File: src/rtl/seq_mult_16b.sv
// Sequential unsigned 16x16 shift-and-add multiplier with start/done handshake.
// A ripple-carry adder_16B forms each partial sum; its carry-out feeds the shift.

module full_adder (
  input  logic a,
  input  logic b,
  input  logic cin,
  output logic sum,
  output logic cout
);
  assign sum  = a ^ b ^ cin;
  assign cout = (a & b) | (cin & (a ^ b));
endmodule

module adder_16B #(
  parameter int N = 16
) (
  input  logic [N-1:0] a,
  input  logic [N-1:0] b,
  input  logic         cin,
  output logic [N-1:0] sum,
  output logic         cout
);
  logic [N:0] c;

  assign c[0] = cin;

  genvar i;
  generate
    for (i = 0; i < N; i++) begin : g_bit
      full_adder u_fa (
        .a   (a[i]),
        .b   (b[i]),
        .cin (c[i]),
        .sum (sum[i]),
        .cout(c[i+1])
      );
    end
  endgenerate

  assign cout = c[N];
endmodule

module seq_mult_16b #(
  parameter int N = 16
) (
  input  logic           clk,
  input  logic           rst,
  input  logic           start,
  input  logic [N-1:0]   A,
  input  logic [N-1:0]   B,
  output logic           busy,
  output logic           done,
  output logic [2*N-1:0] product
);
  localparam int CW = $clog2(N);
  localparam logic [CW-1:0] LAST = CW'(N - 1);

  typedef enum logic [1:0] {IDLE, RUN, DONE} state_t;

  state_t        state, state_nxt;
  logic [N-1:0]  mcand, hi, lo;
  logic [CW-1:0] count;
  logic [N-1:0]  add_b, sum;
  logic          cout;
  logic          load, step, last;
  logic [2*N-1:0] shifted;

  // Partial product is gated by the multiplier LSB; carry-in is never used.
  assign add_b = lo[0] ? mcand : '0;

  adder_16B #(.N(N)) u_add (
    .a   (hi),
    .b   (add_b),
    .cin (1'b0),
    .sum (sum),
    .cout(cout)
  );

  // 33-bit right shift of {cout,sum,lo}; keeping cout is what makes 0xFFFF^2 exact.
  assign shifted = {cout, sum, lo[N-1:1]};

  always_ff @(posedge clk) begin
    if (rst) state <= IDLE;
    else     state <= state_nxt;
  end

  always_comb begin
    state_nxt = state;
    load      = 1'b0;
    step      = 1'b0;
    last      = 1'b0;
    case (state)
      IDLE: begin
        if (start) begin
          load      = 1'b1;
          state_nxt = RUN;
        end
      end
      RUN: begin
        step = 1'b1;
        if (count == LAST) begin
          last      = 1'b1;
          state_nxt = DONE;
        end
      end
      DONE:    state_nxt = IDLE;
      default: state_nxt = IDLE;
    endcase
  end

  always_ff @(posedge clk) begin
    if (rst) begin
      mcand   <= '0;
      hi      <= '0;
      lo      <= '0;
      count   <= '0;
      product <= '0;
    end else begin
      if (load) begin
        mcand <= A;
        hi    <= '0;
        lo    <= B;
        count <= '0;
      end else if (step) begin
        {hi, lo} <= shifted;
        count    <= count + 1'b1;
      end
      if (last) product <= shifted;
    end
  end

  assign busy = (state == RUN);
  assign done = (state == DONE);
endmodule

File: config.mk
export PLATFORM = asap7
export DESIGN_NAME = seq_mult_16b
export DESIGN_NICKNAME = d
export VERILOG_FILES = /design/src/rtl/seq_mult_16b.sv
export SDC_FILE = /design/constraint.sdc
export NUM_CORES = 1
export LEC_CHECK = 0
export BUFFER_PORTS_ARGS = -buffer_cell BUFx4_ASAP7_75t_R
export CAP_MARGIN = 25
export CORE_MARGIN = 1
export CORE_UTILIZATION = 35
export CORNER = TC
export CTS_CLUSTER_DIAMETER = 40
export CTS_CLUSTER_SIZE = 10
export DETAILED_ROUTE_END_ITERATION = 8
export PLACE_DENSITY = 0.6
export REMOVE_ABC_BUFFERS = 1
export SLEW_MARGIN = 20
export SYNTH_ARGS = -nofsm -noshare
export SYNTH_HDL_FRONTEND = slang
export SYNTH_HIERARCHICAL = 1
export SYNTH_MINIMUM_KEEP_SIZE = 0
export SYNTH_SLANG_ARGS = --single-unit
File: constraint.sdc
# times in ps, capacitances in fF
create_clock -name clk -period 2300 [get_ports clk]
set_clock_uncertainty 10 [all_clocks]
set_input_delay 230 -clock clk [delete_from_list [all_inputs] [get_ports clk]]
set_output_delay 230 -clock clk [all_outputs]
set_load 2 [all_outputs]
Word level (Yosys, flattened, before mapping)
Cells that the tools add are included.
Widths: inputs -> output; s select.
{"block": "op_classes", "reduce_logical": 4, "n_mux": 11, "n_addsub": 1, "n_eq_ne": 5, "bitwise": 77}
{"op": "$mux 16", "n": 3}
{"op": "$and 1x1->1", "n": 31}
{"op": "$xor 1x1->1", "n": 31}
{"op": "$or 1x1->1", "n": 15}
{"op": "$mux 1", "n": 5}
{"op": "$add 4x1->4 const B", "n": 1}
{"op": "$eq 4x4->1 const B", "n": 1}
{"op": "$mux 2", "n": 2}
{"op": "$pmux 2 s2", "n": 1}
{"op": "$eq 2x1->1 const B", "n": 1}
{"op": "$eq 2x2->1 const B", "n": 1}
{"op": "$logic_not 2->1", "n": 1}
{"op": "$ne 2x1->1 const B", "n": 1}
{"op": "$ne 2x2->1 const B", "n": 1}
{"op": "$reduce_and 2->1", "n": 1}
{"op": "$reduce_bool 2->1", "n": 1}
{"op": "$reduce_or 2->1", "n": 1}
{"block": "word_totals", "output_inout_bits": 34, "register_bits": 86, "wordCells": 104, "input_bits": 35}

Longest topological paths before layout
Gate-level depths: netlist of run 1.
{"block": "logic_depth", "ltp_word": 32, "depth_mapped": 36, "depth_no_buf": 35}

Hierarchy
Netlist of run 1, hierarchy kept.
{"module": "seq_mult_16b", "n_inst": 1, "cells_each": 419, "area_each_um2": 53.684}
{"module": "full_adder", "n_inst": 16, "cells_each": 3, "area_each_um2": 0.350}

Worst setup path before layout of run 1
No wires, ideal clock.
{"block": "synth_path", "path_type": "register -> register", "startpoint": "register lo[0]", "endpoint": "register hi[14]", "t_arrival_ps": 860.1, "path_slack_ps": 1423.2, "setup_time_ps": 6.8, "required_time_ps": 2283.2, "stages_incl_launch_ff": 37, "period_less_slack_ps": 876.8, "path_cell_list": "DFFHQNx1 -> BUFx2 -> NOR2x1 -> FAx1 -> INVx3 -> FAx1 -> INVx3 -> FAx1 -> INVx3 -> FAx1 -> INVx3 -> FAx1 -> INVx3 -> FAx1 -> INVx3 -> FAx1 -> INVx3 -> FAx1 -> INVx3 -> FAx1 -> INVx3 -> FAx1 -> INVx3 -> FAx1 -> INVx3 -> FAx1 -> INVx3 -> FAx1 -> INVx3 -> FAx1 -> INVx3 -> FAx1 -> INVx3 -> FAx1 -> INVx3 -> OR3x1 -> OA211x2"}
{"block": "synth_via", "elab_chain_cells": 31}
{"element": "from (decl)", "line": "62", "text": "logic [N-1:0] mcand, hi, lo;"}
{"element": "from (signal assigned)", "line": "126", "text": "{hi, lo} <= shifted;"}
{"element": "$mux 16", "line": "70", "text": "assign add_b = lo[0] ? mcand : '0;"}
{"element": "net add_b[0]", "line": "64", "text": "logic [N-1:0] add_b, sum;"}
{"element": "$and 1x1->1", "line": "12", "text": "assign cout = (a & b) | (cin & (a ^ b));"}
{"element": "net u_add.c[1]", "line": "24", "text": "logic [N:0] c;"}
{"element": "$and 1x1->1", "line": "12"}
{"element": "$or 1x1->1", "line": "12"}
{"element": "net u_add.c[2]", "line": "24"}
{"element": "$and 1x1->1", "line": "12"}
{"element": "(+1 left out)"}
{"element": "net u_add.c[3]", "line": "24"}
{"element": "(+2 left out)"}
{"element": "net u_add.c[4]", "line": "24"}
{"element": "(+2 left out)"}
{"element": "net u_add.c[5]", "line": "24"}
{"element": "(+2 left out)"}
{"element": "net u_add.c[6]", "line": "24"}
{"element": "(+2 left out)"}
{"element": "net u_add.c[7]", "line": "24"}
{"element": "(+2 left out)"}
{"element": "net u_add.c[8]", "line": "24"}
{"element": "(+2 left out)"}
{"element": "net u_add.c[9]", "line": "24"}
{"element": "(+2 left out)"}
{"element": "net u_add.c[10]", "line": "24"}
{"element": "(+2 left out)"}
{"element": "net u_add.c[11]", "line": "24"}
{"element": "(+2 left out)"}
{"element": "net u_add.c[12]", "line": "24"}
{"element": "(+2 left out)"}
{"element": "net u_add.c[13]", "line": "24"}
{"element": "$and 1x1->1", "line": "12"}
{"element": "$or 1x1->1", "line": "12"}
{"element": "net u_add.c[14]", "line": "24"}
{"element": "$and 1x1->1", "line": "12"}
{"element": "$or 1x1->1", "line": "12"}
{"element": "net u_add.c[15]", "line": "24"}
{"element": "$xor 1x1->1", "line": "11", "text": "assign sum = a ^ b ^ cin;"}
{"element": "net sum[15]", "line": "64"}
{"element": "to (signal assigned)", "line": "126"}
{"element": "to (decl)", "line": "62"}
The timed path passes the listed nets, and every way through them passes these cells.
A chain may end at the register's enable or synchronous reset.

Final worst setup path of run 1
Same ends and word-level chain as after synthesis.

==> results of run 1 <==
-- sequential cells by signal (all words and copies together) (netlist names) --
signal   count
count        4
hi          16
lo          16
mcand       16
product     32
state        2
-- layout by cell type (no fill, tap or decap) --
cell type / count
AND2x2: 18
AND3x1: 4
AO21x1: 15
AO32x1: 16
BUFx10: 1
BUFx2: 3
BUFx24: 2
BUFx3: 4
BUFx4: 77
BUFx4f: 1
DFFHQNx1: 86
FAx1: 16
INVx1: 66
INVx2: 1
INVx3: 32
NAND2x1: 36
NOR2x1: 20
OA211x2: 65
OA21x2: 3
OAI21x1: 1
OR2x2: 18
OR3x1: 32
OR4x1: 1
OR5x1: 1
TIELOx1: 1
XNOR2x2: 1
-- tightest hold or removal path, stage by stage, from the launching register on --
cell      delay, ps
DFFHQNx1         56
OAI21x1          10
AND3x1           16
-- cells by family (layout without fill, tap and decap cells) --
kind of cell    after synthesis  after routing  synth area share [%]
buf+inv                     133            187                  13.7
compound gates              100            100                  18.9
other cells                   1              1                0.0738
flops                        86             86                  42.3
simple gates                130            130                  19.3
xor+xnor                      1              1                 0.271
fa+ha+maj                    16             16                  5.51
-- metal layers --
metal  up-vias  part of all wire, %  wire length (um)  global-route usage [%]
M1        1573                    -                 -                       -
M2        2116                   45               489                    15.0
M3         214                   44               482                    10.8
M4          29                  9.3               102                    2.94
M5           0                  2.0                22                    1.27
M6           0                    0                 0                       0
M7           -                    0                 0                       0
-- where the power goes --
part / switching, mW / leakage, nW / internal [mW]
clock network: 0.0149 / 3.15 / 0.0195
logic: 0.00644 / 45.6 / 0.00680
registers: 0.00129 / 19.1 / 0.0468
total: 0.0226 / 67.8 / 0.0731
-- through the flow --
stage               util, %  setup slack [ps]  std cells  power (mW)
floorplan                 -              1351        433      0.0602
global placement       40.4              1319        599      0.0632
detailed placement     40.4              1313        599      0.0632
CTS                    41.8              1305        615      0.0964
global route           41.8              1276        615      0.0983
finish                 41.8              1317        615      0.0957
-- layout make-up --
type,instances,area (um^2),share of cell area [%]
timing repair buffer,72,7.29,10.6
tie,1,0.0437,0.0636
inverter,99,5.28,7.67
sequential,86,25.1,36.5
multi-input combinational,247,26.0,37.8
clock buffer,16,2.33,3.39
tap,94,2.74,3.98
-- synth_stat cells --
library cell and count:
XNOR2x2 1, NAND2x1 36, BUFx6f 2, BUFx3 4, OR5x1 1, DFFHQNx1 86
FAx1 16, NOR2x1 20, BUFx12f 1, OA21x2 3, OR2x2 18, OA211x2 65
BUFx2 27, AND3x1 4, INVx1 67, AO32x1 16, INVx3 32, OAI21x1 1
OR3x1 32, TIELOx1 1, AO21x1 15, AND2x2 18, OR4x1 1
-- worst paths after layout --
kind / startpoint / end / slack (ps) / depth (start not counted)
max: lo[0] / hi[14] / 1317 / 35
min: count[1] / count[1] / 56 / 2
max reg2reg: lo[0] / hi[14] / 1317 / 35
min reg2reg: count[1] / count[1] / 56 / 2
==> results.md, run 1 <==
Detailed routing:
- After the first detailed-routing iteration, the DRC count stood at 127.
- After detailed routing, the average wire length per cell comes to 1.78 um.
- The remaining design rule violation count is 0.
- The first detailed-routing pass took 4 iterations.
- Across all layers, the routed design uses 3932 vias.
- The final layout contains routed wiring with a total length of around 1100 um.
- The number of vias per cell is roughly 6.4.
- The detail route stage leaves a number of antenna-violating nets equal to 0.

Setup path:
- The worst setup path is launched from a flip-flop.
- The worst setup path is captured at a flip-flop.
- The maximum fanout along the worst path is 17.
- STA puts the critical path data required time at about 2400 ps.
- The critical path's top delay family is adder cells.
- The number of buffers and inverters on the critical path is 16.
- The largest stage delay on the critical path is between 100 and 150 ps.
- The data arrival time of the worst path is roughly 1000 ps.
- The critical path in this run is classified as flip-flop to flip-flop.
- The master of the slowest instance on the critical path is DFFHQNx1.

Clock tree:
- Clock-pin slew was measured on the worst setup and hold paths at 26 ps.
- Clock latency on the worst-skew pair, taken at its later pin, is approximately 65 ps.
- The level count of the clock H-tree is 3.
- The count of clock tree sinks is 86.
- After clock tree synthesis, the setup repair step added 0 buffers.
- The buffer cell driving the clock tree root is BUFx4.
- The clock tree from TritonCTS is done.
- The total of hold buffers inserted after clock tree synthesis is 0.
- No sink is reached through more buffers than the 2 on the longest clock path.
- The number of gates resized after CTS is 0.
- Clock tree synthesis inserted a total of 9 buffers.

Timing:
- The tightest hold path in the finished design has a slack of approximately 56 ps.
- The worst path in the final design needs a cycle of about 980 ps, including I/O delays and setup.
- The total count of hold-check failures in the final report is 0.
- The number of pins exceeding their max-slew limit in the final report is 0.
- For the pin with the worst max-slew slack, the measured transition is around 210 ps.
- Setup violations remaining at the end of the flow were counted as 0.
- Static timing analysis puts the maximum clock frequency at ~1000 MHz.
- Setup repair after global routing left no endpoint under its margin.
- The headroom to the max-slew limit is ~34%.
- The worst path uses between 40% and 50% of the clock period.
- The final setup TNS is 0 ps.

Power and ir drop:
- The peak supply drop is ~0.00045 V.
- The analysis attributes to cell leakage a power of approximately 68 nW.
- The power density relative to cell area is between 1000 and 1500 mW/mm^2.

Global route:
- The via count of the first global-routing pass is 3624.
- Entering global routing, the biggest net connects 67 pins.
- The first-pass GRT wire length is around 1800 um.
- Global routing used under 10% of the available tracks.
- Global routing finished with a remaining overflow of 0.

Synthesis:
- Summing the sequential cell areas from Yosys gives 42.3% of the chip area.
- The flip-flop and latch count after synthesis is 86.
- The number of library cell types mapped by synthesis is 23.
- The most area-hungry cell type in the Yosys netlist is DFFHQNx1.
- The number of standard cells after synthesis is 467.
- A synthesized cell averages 0.127 um^2.
- The total standard cell area after synthesis is roughly 60 um^2.
- Yosys attributes the largest share of cell area to DFFHQNx1 42%, OA211x2 13%, FAx1 5.5%.
- The portion of synthesized cell area occupied by the leading cell type is around 42%.
- During synthesis, Yosys emitted a total of between 40 and 50 warnings.

Run status:
- The run finished with clean final reports.

Run:
- The max-capacitance violation count is 0.

Die:
- For this design the top-level I/O count stands at 69.
- The core region is 164 um^2.
- The die covers about 230 um^2.
- The number of core rows is 47.
- The initial core utilization is between 30 and 40%.
- The width of the die is between 15 and 20 um.
- The floorplan step set the die height to between 15 and 20 um.

Placement:
- Detailed placement finished with a half-perimeter wire length of slightly above 700 um.
- Once placement finished, the instance area stood at approximately 66 um^2.
- The global placement routability congestion is between 0.5 and 0.6.
- During placement, the flow inserted port buffers numbering 68.

Layout:
- The number of nets in the final layout is about 570.
- The ratio of cells with drive above 1 in the final layout is between 40% and 50%.
- Relative to the synthesized area, the layout overhead comes to 16.0%.
- The finished cells cover a little under 70 um^2.
- The antenna diode count is 0.
- The number of inserted filler cells in the final layout is 823.

Min path:
- The worst min-delay path class is flip-flop to flip-flop.
(Power assumes the default switching activity.)
==> run 2: changes to the inputs <==
clock period = 1021 ps   (was 2300 ps; I/O delays follow)
==> results.md, run 2 (synthesized netlist as in run 1, its figures left out) <==
Power and ir drop:
- The power share of the combinational group came to 13.9% (about the same).
- The peak supply drop was 0.000813 V (+81%).
- The power share of the sequential group is 49.1% (-1.1 points).
- The clock share of power is 37.0% (+1.1 points).
- The internal portion of total power is 167 uW (+130%).
- The switching fraction of total power is 24.0% (+0.37 points).
- The reported leakage power is 68.2 nW (+0.62%).
- The power density relative to cell area is 3180 mW/mm^2 (+130%).
- The net switching power is 52.5 uW (+130%).

Setup path:
- STA classifies the critical path startpoint as a flip-flop.
- The data arrival time of the worst path is 936 ps (-97 ps).
- The path depth of the worst reg2reg path was 34 (-2.9%).
- The source of the worst register-to-register timing path is lo[0].
- The launching instance or port of the critical path is lo[0].
- The largest stage delay on the critical path is 60 ps (-69 ps).
- The data required time of the critical path is 1071 ps (-1280 ps).
- The kind of critical path is flip-flop to flip-flop.
- The end of the worst register-to-register path is hi[14].
- The reg2reg setup slack came to 135 ps (-1182 ps).
- The maximum fanout along the worst path is 16 (-1).
- The worst setup path is captured at a flip-flop.
- Among all stages on the critical path, the largest delay is contributed by DFFHQNx1.

Layout:
- The most flop-heavy register is product.
- Leaving out fill and tap cells, the most frequent cell in the layout is DFFHQNx1.
- The multi-input gate area in the final layout is 26.0 um^2 (unchanged).
- The ratio of cells with drive above 1 in the final layout is 43.5% (+0.11 points).
- The antenna diode count was 0 (unchanged).
- In the layout the commonest cells are 86 x DFFHQNx1, 77 x BUFx4, 66 x INVx1.
- The sequential cell area in the final layout was 25.1 um^2 (unchanged).
- The number of nets in the final layout came to 568 (+0.18%).
- The fraction of the core area covered by cells at the end of the flow is 42.0% (+0.13 points).
- The number of inserted filler cells in the final layout was 859 (+4.4%).
- The number of flip-flops in the largest register is 32 (unchanged).
- The layout-stage area growth over the synthesis result is 16.4%.

Timing:
- Setup repair after global routing left no endpoint under its margin.
- The shortest period the worst path allows is 886 ps (-96.8 ps).
- The final setup violation count is 0 (unchanged).
- The number of pins exceeding their max-slew limit in the final report is 0 (unchanged).
- The total count of hold-check failures in the final report is 0 (unchanged).
- The final setup TNS is 0 ps (unchanged).
- The slew of the pin with the lowest slew margin came to 212 ps (+1.69 ps).
- The share of the cycle needed by the critical path after routing is 86.8% (+44 points).
- The top achievable clock speed is 1130 MHz (+11%).
- The headroom to the max-slew limit is 33.7% (-0.53 points).

Global route:
- The first-pass GRT wire length was 1810 um (+1.5%).
- The overall fraction of global-route tracks in use is 6.25% (+0.14 points).
- The overall overflow remaining after global route is 0 (unchanged).
- The maximum number of pins on one net before global-route repair is 67 (unchanged).
- The via count of the first global-routing pass was 3749 (+3.4%).

Clock tree:
- The buffer cell driving the clock tree root is BUFx4.
- The clock edge transition at the registers on the reported setup and hold paths is 27 ps (about the same).
- The total of hold buffers inserted after clock tree synthesis is 0 (unchanged).
- The clock latency of the later-clocked register in the worst-skew pair is 65 ps (about the same).
- The number of gates resized after CTS is 0 (unchanged).
- TritonCTS built the clock tree.
- The buffers inserted during post-CTS setup optimization was 0 (unchanged).
- The count of clock tree sinks was 86 (unchanged).
- The number of buffers created by CTS is 9 (unchanged).
- The level count of the clock H-tree is 3 (unchanged).
- The deepest clock path buffer count is 2 (unchanged).

Die:
- The area of the core was 164 um^2 (unchanged).
- The y dimension of the die was 15.0 um (unchanged).
- The width of the die is 15.0 um (unchanged).
- The initial core utilization is 36.0% (unchanged).
- The number of core rows was 47 (unchanged).
- The total I/O pin count is 69 (unchanged).
- The die area is 225 um^2 (unchanged).

Detailed routing:
- The per-cell routed wire length is 1.80 um (+0.75%).
- The number of vias after detailed routing is 3860 (-1.8%).
- The violation count after the first detailed-routing iteration was 166 (+31%).
- The remaining design rule violation count is 0 (unchanged).
- The M3 layer wire length in the routed design is 496 um (+2.9%).
- The topmost layer with routed signal wires is M5.
- The M2 layer wirelength in the final routing came to 487 um (-0.41%).
- The number of detailed-routing iterations run before antenna repair is 4 (unchanged).
- The final wirelength is 1110 um (+0.91%).
- The M4 wire length is 94 um (-7.8%).
- The number of nets still failing antenna checks after routing came to 0 (unchanged).
- The number of vias per cell is 6.27 (-2.0%).

Placement:
- The sum of net half-perimeters after detailed placement was 720 um (+0.91%).
- The global placement routability congestion came to 0.523 (+0.89%).
- The number of buffers added on ports is 68 (unchanged).

Min path:
- The cell depth of the worst min-delay path is 2 (unchanged).
- The sink of the worst hold path is count[1].
- The tightest min-delay check is of the flip-flop to flip-flop type.
- The origin of the worst min-delay path is count[1].

Run:
- The max-capacitance violation count is 0 (unchanged).

Run status:
- The flow ran to the end, and the final reports show no timing, DRC or antenna violations.
-- run 2: cell count changes in the layout (fill, tap and decap cells not counted), sizes merged --
cell,before,now
INV,99,101
BUF,88,87
-- run 2: layout make-up --
class / instances / share of cell area, %
Tap cell: 94 / 3.97
Clock buffer: 14 / 3.36
Timing Repair Buffer: 73 / 10.7
Multi-Input combinational cell: 247 / 37.7
Tie cell: 1 / 0.0634
Inverter: 99 / 7.65
Clock inverter: 2 / 0.211
Sequential cell: 86 / 36.3
-- run 2: power by group through the flow --
stage	Combinational [mW]	Sequential (mW)	Clock, mW
finish	0.0306	0.108	0.0811
detailed placement	0.0306	0.112	0
global route	0.0323	0.108	0.0850
floorplan	0.0227	0.113	0
global placement	0.0304	0.112	0
CTS	0.0307	0.108	0.0822
-- run 2: per-stage QoR --
stage / std cells / setup slack, ps / cell area [um^2] / power, mW / hold WS (ps)
2_1_floorplan: 433 / 71.7 / 56.4 / 0.136 / 53.3
5_1_grt: 616 / 93.6 / 69.0 / 0.225 / 57.4
6_report: 616 / 135 / 69.0 / 0.219 / 55.7
3_5_place_dp: 600 / 135 / 66.5 / 0.143 / 55.7
4_1_cts: 616 / 129 / 69.0 / 0.221 / 55.4
3_3_place_gp: 600 / 142 / 66.5 / 0.142 / 54.8
-- run 2: critical path, delay by kind of cell, from the launching register on --
kind / cells / cell delay (ps)
adders and majority gates: 15 / 487
buffers and inverters: 16 / 226
DFF: 1 / 60
and+or+nand+nor: 2 / 57
AOI/OAI and AO/OA: 1 / 37
-- run 2: worst max-delay path by stage --
stage / to / slack [ps] / depth (start not counted)
after floorplan: hi[14] / 72 / 35
after global placement: hi[14] / 142 / 34
after detailed placement: hi[14] / 135 / 34
after CTS: hi[14] / 129 / 34
after global routing: hi[14] / 94 / 34
final: hi[14] / 135 / 34
-- run 2: routing by layer --
| metal | global-route usage (%) | up-vias |
|---|---|---|
| M7 | 0 | - |
| M6 | 0 | 0 |
| M5 | 1.56 | 0 |
| M4 | 3.08 | 29 |
| M3 | 11.5 | 178 |
| M2 | 14.6 | 2078 |
| M1 | - | 1575 |
